## config.mk

```make
export PLATFORM = asap7
export DESIGN_NAME = vmicro16_apb_rr_arbiter
export DESIGN_NICKNAME = d
export VERILOG_FILES = /design/src/rtl/vmicro16_apb_rr_arbiter.sv
export SDC_FILE = /design/constraint.sdc
export NUM_CORES = 1
export LEC_CHECK = 0
export ABC_CLOCK_PERIOD_IN_PS = 590
export BUFFER_PORTS_ARGS = -buffer_cell BUFx4_ASAP7_75t_R
export CAP_MARGIN = 10
export CORE_MARGIN = 1.5
export CORE_UTILIZATION = 27
export CORNER = WC
export DETAILED_ROUTE_END_ITERATION = 12
export GPL_TIMING_DRIVEN = 0
export HOLD_SLACK_MARGIN = 10.0
export PLACE_DENSITY = 0.5
export SLEW_MARGIN = 20
export SYNTH_ARGS = -nofsm -noshare
export SYNTH_HDL_FRONTEND = slang
export SYNTH_SLANG_ARGS = --single-unit
export TNS_END_PERCENT = 5
```

## constraint.sdc

```tcl
# times in ps, capacitances in fF
create_clock -name clk -period 590 [get_ports clk]
set_clock_uncertainty 5 [all_clocks]
set_input_delay 59 -clock clk [delete_from_list [all_inputs] [get_ports clk]]
set_output_delay 59 -clock clk [all_outputs]
set_load 3 [all_outputs]
```

## src/rtl/vmicro16_apb_rr_arbiter.sv

```systemverilog
// Round-robin arbiter placing several APB master ports onto one shared APB bus.
// The winning request is latched in IDLE, the arbiter then drives SETUP and ACCESS
// on the shared bus and routes PRDATA/PREADY back to the owner. A watchdog forces
// completion (with ERR_DATA and a timeout pulse) when the slave never answers.
//
// Handshake: a master requests by holding S_PSELx[i]. Its transfer is complete in
// the cycle S_PREADY[i]=1, and S_PRDATA[i] is valid only in that cycle. On the shared
// side the slave completes an ACCESS cycle by asserting M_PREADY. Request inputs are
// sampled only in IDLE. The master that just finished is masked for one IDLE cycle,
// so a PSELx still high after its PREADY is not regranted.
module vmicro16_apb_rr_arbiter #(
  parameter int                    MASTER_PORTS = 4,
  parameter int                    BUS_WIDTH    = 20,
  parameter int                    DATA_WIDTH   = 16,
  parameter int                    TIMEOUT      = 255,
  parameter logic [DATA_WIDTH-1:0] ERR_DATA     = 16'hDEAD
) (
  input  logic                               clk,
  input  logic                               reset,
  input  logic [MASTER_PORTS*BUS_WIDTH-1:0]  S_PADDR,
  input  logic [MASTER_PORTS-1:0]            S_PWRITE,
  input  logic [MASTER_PORTS-1:0]            S_PSELx,
  input  logic [MASTER_PORTS-1:0]            S_PENABLE,
  input  logic [MASTER_PORTS*DATA_WIDTH-1:0] S_PWDATA,
  output logic [MASTER_PORTS*DATA_WIDTH-1:0] S_PRDATA,
  output logic [MASTER_PORTS-1:0]            S_PREADY,
  output logic [BUS_WIDTH-1:0]               M_PADDR,
  output logic                               M_PWRITE,
  output logic                               M_PSEL,
  output logic                               M_PENABLE,
  output logic [DATA_WIDTH-1:0]              M_PWDATA,
  input  logic [DATA_WIDTH-1:0]              M_PRDATA,
  input  logic                               M_PREADY,
  output logic [MASTER_PORTS-1:0]            grant,
  output logic                               timeout,
  output logic [1:0]                         dbg_state
);

  localparam int PW = $clog2(MASTER_PORTS);
  localparam int WW = $clog2(TIMEOUT + 1);

  typedef enum logic [1:0] {
    ST_IDLE   = 2'd0,
    ST_SETUP  = 2'd1,
    ST_ACCESS = 2'd2
  } state_t;

  state_t                  state;
  state_t                  state_nxt;
  logic [PW-1:0]           ptr;
  logic [PW-1:0]           owner;
  logic [PW-1:0]           winner;
  logic [MASTER_PORTS-1:0] mask;
  logic [MASTER_PORTS-1:0] req;
  logic [WW-1:0]           wdog;
  logic                    found;
  logic                    forced;
  logic                    done;

  // Phases are generated internally, so the masters' own enables carry no information.
  logic unused_penable;
  assign unused_penable = ^S_PENABLE;

  assign dbg_state = state;

  // Pick the first unmasked requester, scanning upward from ptr with wrap-around.
  always_comb begin
    req    = S_PSELx & ~mask;
    found  = 1'b0;
    winner = '0;
    for (int k = 0; k < MASTER_PORTS; k++) begin
      if (!found && req[(int'(ptr) + k) % MASTER_PORTS]) begin
        found  = 1'b1;
        winner = PW'((int'(ptr) + k) % MASTER_PORTS);
      end
    end
  end

  // Completion detection; a slave ready in the last watchdog cycle beats the forced end.
  always_comb begin
    forced = (state == ST_ACCESS) && !M_PREADY && (wdog == WW'(TIMEOUT - 1));
    done   = (state == ST_ACCESS) && (M_PREADY || forced);
  end

  // Next-state logic for the IDLE -> SETUP -> ACCESS -> IDLE sequence.
  always_comb begin
    state_nxt = state;
    case (state)
      ST_IDLE:   if (found) state_nxt = ST_SETUP;
      ST_SETUP:  state_nxt = ST_ACCESS;
      ST_ACCESS: if (done) state_nxt = ST_IDLE;
      default:   state_nxt = ST_IDLE;
    endcase
  end

  // Shared-bus phase outputs and the return path to the current owner only.
  always_comb begin
    M_PSEL    = (state != ST_IDLE);
    M_PENABLE = (state == ST_ACCESS);
    S_PREADY  = '0;
    S_PRDATA  = '0;
    timeout   = forced;
    if (state == ST_ACCESS) begin
      S_PREADY[owner] = M_PREADY || forced;
      S_PRDATA[int'(owner)*DATA_WIDTH +: DATA_WIDTH] = forced ? ERR_DATA : M_PRDATA;
    end
  end

  // State register.
  always_ff @(posedge clk) begin
    if (reset) state <= ST_IDLE;
    else       state <= state_nxt;
  end

  // Arbitration bookkeeping, watchdog and latched shared-bus request fields.
  always_ff @(posedge clk) begin
    if (reset) begin
      ptr      <= '0;
      owner    <= '0;
      grant    <= '0;
      mask     <= '0;
      wdog     <= '0;
      M_PADDR  <= '0;
      M_PWRITE <= 1'b0;
      M_PWDATA <= '0;
    end else begin
      case (state)
        ST_IDLE: begin
          mask <= '0;
          if (found) begin
            owner    <= winner;
            grant    <= MASTER_PORTS'(1) << winner;
            M_PADDR  <= S_PADDR[int'(winner)*BUS_WIDTH +: BUS_WIDTH];
            M_PWRITE <= S_PWRITE[winner];
            M_PWDATA <= S_PWDATA[int'(winner)*DATA_WIDTH +: DATA_WIDTH];
          end
        end
        ST_ACCESS: begin
          if (done) begin
            ptr   <= (owner == PW'(MASTER_PORTS - 1)) ? '0 : owner + PW'(1);
            mask  <= grant;
            grant <= '0;
            wdog  <= '0;
          end else begin
            wdog <= wdog + WW'(1);
          end
        end
        default: ;
      endcase
    end
  end

endmodule

```

==> impl_metrics.json, run 1 <==
{
  "start_util_pct": 27.34,
  "synth-seq-cells": 59,
  "post-route-period-util_pct": 96.30,
  "drt_iter0_markers": 99,
  "clockBufferDepth": 2,
  "worstSkewPairLatency_ps": 92,
  "max_clock_freq_ghz": 1.760,
  "crit_path_start": "wdog[3]$_SDFFE_PP0P_",
  "syn_area_sq_um": 67.52,
  "std_cell_rows": 58,
  "port_buffers": 283,
  "cts_tree": "built",
  "yosysSeqAreaShare_pct": 25.48,
  "netlist-cell-type-count": 28,
  "start_kind": "flop",
  "cts_made_buffers": 9,
  "ioPinCount": 289,
  "die_x_um": 18.81,
  "core_sq_um": 246.9,
  "power.leakage_uw": 1.530,
  "final_cell_mix": "292 x BUFx4, 63 x BUFx2, 59 x DFFHQNx1",
  "hold_viol": 0,
  "slowest_stage": "DFFHQNx1",
  "avgRoutedWirePerCell_um": 2.724,
  "worstPathRequired_ps": 526,
  "clkPwrFrac_pct": 21.2,
  "powerDensity_nw_per_um2": 3287,
  "maxSlewViolCount": 0,
  "r2r-start": "ptr[0]$_SDFFE_PP0P_",
  "finalSetupViolations": 0,
  "cts.sinks": 59,
  "yosys.area.top_type": "DFFHQNx1",
  "first_pass_iters": 4,
  "die_h_um": 18.81,
  "crit_chain": "OR4x1, NOR3x1, BUFx3, BUFx3, OA21x2, BUFx4",
  "status": "finished clean",
  "synth_cells": 561,
  "die_area_sq_um": 353.9,
  "fin_crit_ps": 568.2,
  "max_cap_viol_count": 0,
  "diodes": 0,
  "cpMostUsedCell": "BUFx3",
  "viasPerCell": 6.916,
  "ys_async_sr_fraction_pct": 0,
  "grt_max_degree": 11,
  "reg2reg_setup_slack_ps": 52,
  "grt_pass1_vias": 6607,
  "synth_nets": 736,
  "regToRegEndpoint": "M_PADDR[2]$_SDFFE_PP0P_",
  "ys_top_cells_by_area": "DFFHQNx1 25%, OA31x2 12%, OA21x2 7.9%",
  "crit_family": "buffers and inverters",
  "slew_headroom_pct": 68.32,
  "switching_share_pct": 33.39,
  "combPwrFrac_pct": 43.8,
  "final_common_cell": "BUFx4",
  "p_int_uw": 221.7,
  "place_area_sq_um": 99.79,
  "grt-ovfl-total": 0,
  "yosys.area.top_type_share_pct": 25.48,
  "nNetsFinal": 1035,
  "end_kind": "output port",
  "avgSynthCellArea_sq_um": 0.1204,
  "rsz0062_at_grt": "no",
  "area_delta_synth_final_pct": 51.00,
  "gp_congestion": 0.5703,
  "final_cells": 981,
  "grt_pass1_wl_um": 3907,
  "worst-slew-pin-transition_ps": 101.4,
  "drt_wl_total_um": 2672,
  "sequentialPowerShare_pct": 35.0,
  "htree_levels": 3,
  "drive_gt1_share_pct": 60.46,
  "hold_path.class": "in2reg",
  "crit_fanout": 10,
  "ant_nets": 0,
  "dp_hpwl_um": 2235,
  "vias": 6785,
  "drc_errors": 0,
  "cp-endpoint": "S_PRDATA[26]",
  "fin_area_sq_um": 102.0,
  "worst-path-stages": 6,
  "switchingPower_uw": 111.9,
  "grtUsageTotal_pct": 8.787,
  "fin_setup_tns_ps": 0,
  "critPathKind": "reg2out",
  "dp_cells": 960,
  "yosysWarnings": 1,
  "cts_root_buf": "BUFx4",
  "worstPathArrival_ps": 504,
  "clk_pin_slew_ps": 32,
  "synthFlopType": "DFFHQNx1",
  "r2r_cells": 8,
  "ir_drop_mv": 1.107,
  "cpPeakStageDelay_ps": 103,
  "critPathBufInv": 3
}
-- repair_timing --
| action | 4_1_cts | 5_1_grt |
|---|---|---|
| hold buffers | 1 | 0 |
| endpoints found under the hold margin | 1 | 0 |
| pin swaps | 1 | 1 |
| gates resized for setup | 10 | 2 |
| setup endpoints to repair | 42 | 47 |
| setup buffers | 0 | 4 |
-- cell type report --
class	count	area (sq um)
fill	1285	145.0
multi-input combinational	381	43.04
timing repair buffer	288	29.25
sequential	59	17.20
buffer	67	5.045
tap	116	3.383
inverter	54	2.406
clock buffer	13	1.385
clock inverter	3	0.2479
-- synth_stat cells, types with 2 or more instances --
master / number
AOI21x1: 39
AND4x1: 41
INVx1: 53
DFFHQNx1: 59
BUFx3: 5
OA21x2: 52
AO22x1: 3
AND2x2: 45
AND3x1: 30
NAND2x1: 14
BUFx2: 62
OAI22x1: 4
OR2x2: 4
AO32x1: 41
OA31x2: 37
NOR2x1: 2
OR3x1: 9
OA211x2: 5
NOR3x1: 3
AO21x1: 41
OAI21x1: 3
OR4x1: 3
-- stage by stage --
| step | worst slack [ps] | hold WS, ps | power (uW) | util [%] |
|---|---|---|---|---|
| 3_3_place_gp | 51.24 | 96.15 | 267.9 | 40.41 |
| 4_1_cts | 5.314 | 25.52 | 337.6 | 41.16 |
| 5_1_grt | 0.6444 | 24.38 | 347.3 | 41.29 |
| 2_1_floorplan | 88.98 | 90.93 | 208.4 | - |
| 6_report | 21.85 | 27.02 | 335.1 | 41.29 |
| 3_5_place_dp | 48.07 | 98.67 | 268.4 | 40.41 |
-- registers in the layout (all words and copies together), names as in the netlist --
register / flops
M_PADDR: 20
M_PWDATA: 16
wdog: 8
grant: 4
mask: 4
dbg_state: 2
owner: 2
ptr: 2
M_PWRITE: 1
-- cell families (layout without fill, tap and decap cells) --
kind of cell,count (synthesis),after routing,share of synthesized area [%]
AO/OA/AOI/OAI,226,226,42.02
flip-flops,59,59,25.48
AND/OR/NAND/NOR,154,154,21.40
buffers and inverters,121,425,10.86
XOR/XNOR,1,1,0.2375
-- tightest hold or removal path, stage by stage --
cell    delay (ps)
BUFx2           20
BUFx2           34
NOR2x1          30
-- metal layers --
layer | track usage, % | share of wire (%) | wire, um
M6 | 0 | 0 | 0
M3 | 16.26 | 44 | 1176
M4 | 5.393 | 12 | 327
M2 | 17.66 | 37 | 987
M7 | 0 | 0 | 0
M5 | 4.030 | 6.8 | 181
-- power groups by stage --
stage / Combinational, uW / Clock (uW) / Sequential, uW
after floorplan: 88.4 / 0 / 120
after global placement: 147 / 0 / 121
after detailed placement: 147 / 0 / 121
after CTS: 148 / 72.2 / 118
after global routing: 154 / 75.4 / 118
final: 147 / 71.1 / 117
-- how the worst min path moves through the flow --
stage / start / end / cells past startpoint
global placement: wdog[2]$_SDFFE_PP0P_ / wdog[2]$_SDFFE_PP0P_ / 2
detailed placement: wdog[2]$_SDFFE_PP0P_ / wdog[2]$_SDFFE_PP0P_ / 2
global route: reset / dbg_state[0]$_SDFFE_PP0P_ / 3
CTS: reset / dbg_state[0]$_SDFFE_PP0P_ / 3
finish: reset / dbg_state[0]$_SDFFE_PP0P_ / 3
floorplan: reset / dbg_state[0]$_SDFFE_PP0P_ / 2
Note: power is estimated with default switching activity, not from simulation.
==> run 2: changes to the inputs <==
--- a/config.mk
+++ b/config.mk
@@ -9,13 +9,12 @@
 export BUFFER_PORTS_ARGS = -buffer_cell BUFx4_ASAP7_75t_R
 export CAP_MARGIN = 10
 export CORE_MARGIN = 1.5
-export CORE_UTILIZATION = 27
+export CORE_UTILIZATION = 47
 export CORNER = WC
 export DETAILED_ROUTE_END_ITERATION = 12
 export GPL_TIMING_DRIVEN = 0
 export HOLD_SLACK_MARGIN = 10.0
-export PLACE_DENSITY = 0.5
-export SLEW_MARGIN = 20
+export PLACE_DENSITY = 0.8
 export SYNTH_ARGS = -nofsm -noshare
 export SYNTH_HDL_FRONTEND = slang
 export SYNTH_SLANG_ARGS = --single-unit
==> run 2 against run 1 <==
First-iteration DRC count is 99% higher. Critical endpoint is now S_PRDATA[16]. Sequential share of layout area is 0.072 points lower. Global-route usage is 3.8 points higher. Count of clock-buffer cells in the layout stayed put. Largest power group unchanged. Setup slack better by 0.82 ps.
==> impl_metrics.json, run 2 (synthesized netlist as in run 1, its figures left out) <==
{
  "grt_max_degree": 13,
  "cts.sinks": 59,
  "cts_tree": "built",
  "worstPathRequired_ps": 526,
  "start_kind": "flop",
  "worst_slack_ps": 22.67,
  "powerDensity_nw_per_um2": 3658,
  "cpPeakStageDelay_ps": 100,
  "grtUsageTotal_pct": 12.59,
  "clkPwrFrac_pct": 29.7,
  "drt_wl_total_um": 2414,
  "crit_fanout": 10,
  "end_kind": "output port",
  "grt-ovfl-total": 0,
  "switching_share_pct": 30.88,
  "hold_viol": 0,
  "worst-slew-pin-transition_ps": 101.8,
  "port_buffers": 283,
  "slew_headroom_pct": 68.18,
  "vias": 6862,
  "cts_root_buf": "BUFx4",
  "top_register": "M_PADDR",
  "sequentialPowerShare_pct": 31.3,
  "area_delta_synth_final_pct": 51.65,
  "diodes": 0,
  "clk_pin_slew_ps": 38,
  "die_h_um": 14.99,
  "grt_pass1_vias": 6538,
  "grt_use_m2_pct": 24.66,
  "status": "finished clean",
  "drive_gt1_share_pct": 60.48,
  "rsz0062_at_grt": "no",
  "combPwrFrac_pct": 39.0,
  "ant_nets": 0,
  "die_x_um": 14.99,
  "std_cell_rows": 43,
  "final_cell_mix": "292 x BUFx4, 65 x BUFx2, 59 x DFFHQNx1",
  "fin_crit_ps": 567.3,
  "cpMostUsedCell": "BUFx3",
  "viasPerCell": 7.193,
  "gp_congestion": 0.6057,
  "holdPathStages": 3,
  "post-route-period-util_pct": 96.16,
  "drc_errors": 0,
  "avgRoutedWirePerCell_um": 2.530,
  "core_sq_um": 138.6,
  "busiest_layer": "M2",
  "critPathBufInv": 3,
  "max_cap_viol_count": 0,
  "maxSlewViolCount": 0,
  "worstSkewPairLatency_ps": 95,
  "crit_chain": "OR4x1, NOR3x1, BUFx3, BUFx3, OA21x2, BUFx4",
  "grt_util_m4_pct": 7.134,
  "grt_pass1_wl_um": 3588,
  "drt_iter0_markers": 197,
  "slowest_stage": "DFFHQNx1",
  "nNetsFinal": 1038,
  "crit_family": "buffers and inverters",
  "dp_hpwl_um": 1991,
  "ioPinCount": 289,
  "critPathKind": "reg2out",
  "r2r_cells": 8,
  "worstPathArrival_ps": 503,
  "ir_drop_mv": 2.442,
  "die_area_sq_um": 224.6,
  "clockBufferDepth": 2,
  "finalSetupViolations": 0,
  "switchingPower_uw": 115.7,
  "m3_usage_pct": 23.18,
  "first_pass_iters": 4,
  "largest_register_ffs": 20,
  "top_regs": "M_PADDR x20, M_PWDATA x16, wdog x8",
  "final_common_cell": "BUFx4",
  "max_clock_freq_ghz": 1.763,
  "p_int_uw": 257.3,
  "place_ws_ps": 67.69,
  "power.leakage_uw": 1.560,
  "hold_path.class": "in2reg",
  "worst-path-stages": 6,
  "cts_made_buffers": 9,
  "htree_levels": 3,
  "start_util_pct": 48.73,
  "fin_setup_tns_ps": 0
}
==> run 2: cell count changes in the layout (fill, tap and decap cells not counted), sizes merged <==
cell / delta
BUF: +3
==> run 2: path summary, 6_finish.rpt <==
check	slack, ps	end	startpoint
worst max-delay path	23	S_PRDATA[16]	wdog[4]$_SDFFE_PP0P_
worst min-delay path	27	dbg_state[0]$_SDFFE_PP0P_	reset
worst max register to register	62	M_PADDR[2]$_SDFFE_PP0P_	mask[3]$_SDFFE_PP0P_
worst min register to register	96	mask[3]$_SDFFE_PP0P_	grant[3]$_SDFFE_PP0P_
==> run 2: layout make-up <==
class                      instances  area, sq um
buffer                            67        5.030
clock inverter                     3       0.3208
sequential                        59        17.20
inverter                          54        2.391
tap                               86        2.508
fill                             751        36.16
multi-input combinational        381        43.04
clock buffer                      13        2.435
timing repair buffer             291        29.47
==> run 2: routing by layer <==
layer  part of all wire (%)  wire length (um)
M2                       33               798
M3                       44              1053
M4                       14               335
M5                      9.4               226
M6                        0                 0
M7                        0                 0
==> run 2: per-stage QoR <==
step | hold WS, ps | util [%] | power (uW) | cells | instance area, sq um
after global routing | 22.88 | 73.90 | 384.6 | 954 | 102.4
after detailed placement | 98.77 | 71.39 | 266.1 | 930 | 98.91
after global placement | 96.16 | 71.39 | 264.3 | 930 | 98.91
after CTS | 26.32 | 73.52 | 374.2 | 947 | 101.9
after floorplan | 90.93 | - | 208.4 | 561 | 67.52
final | 26.69 | 73.90 | 374.5 | 954 | 102.4
==> run 2: what timing repair did <==
item / 4_1_cts / 5_1_grt
setup endpoints to repair: 42 / 42
pin swaps: 1 / 1
endpoints found under the hold margin: 1 / 0
gates resized for setup: 9 / 1
setup buffers: 0 / 7
hold buffers: 1 / 0
==> run 2: worst min-delay path, cell delays in order <==
cell and delay, ps:
BUFx2 20, BUFx2 35, NOR2x1 33
==> run 2: power groups by stage <==
| stage | registers, uW | clock network [uW] | logic, uW |
|---|---|---|---|
| floorplan | 120 | 0 | 88.4 |
| CTS | 117 | 111 | 146 |
| detailed placement | 121 | 0 | 145 |
| finish | 117 | 111 | 146 |
| global placement | 121 | 0 | 143 |
| global route | 118 | 115 | 152 |
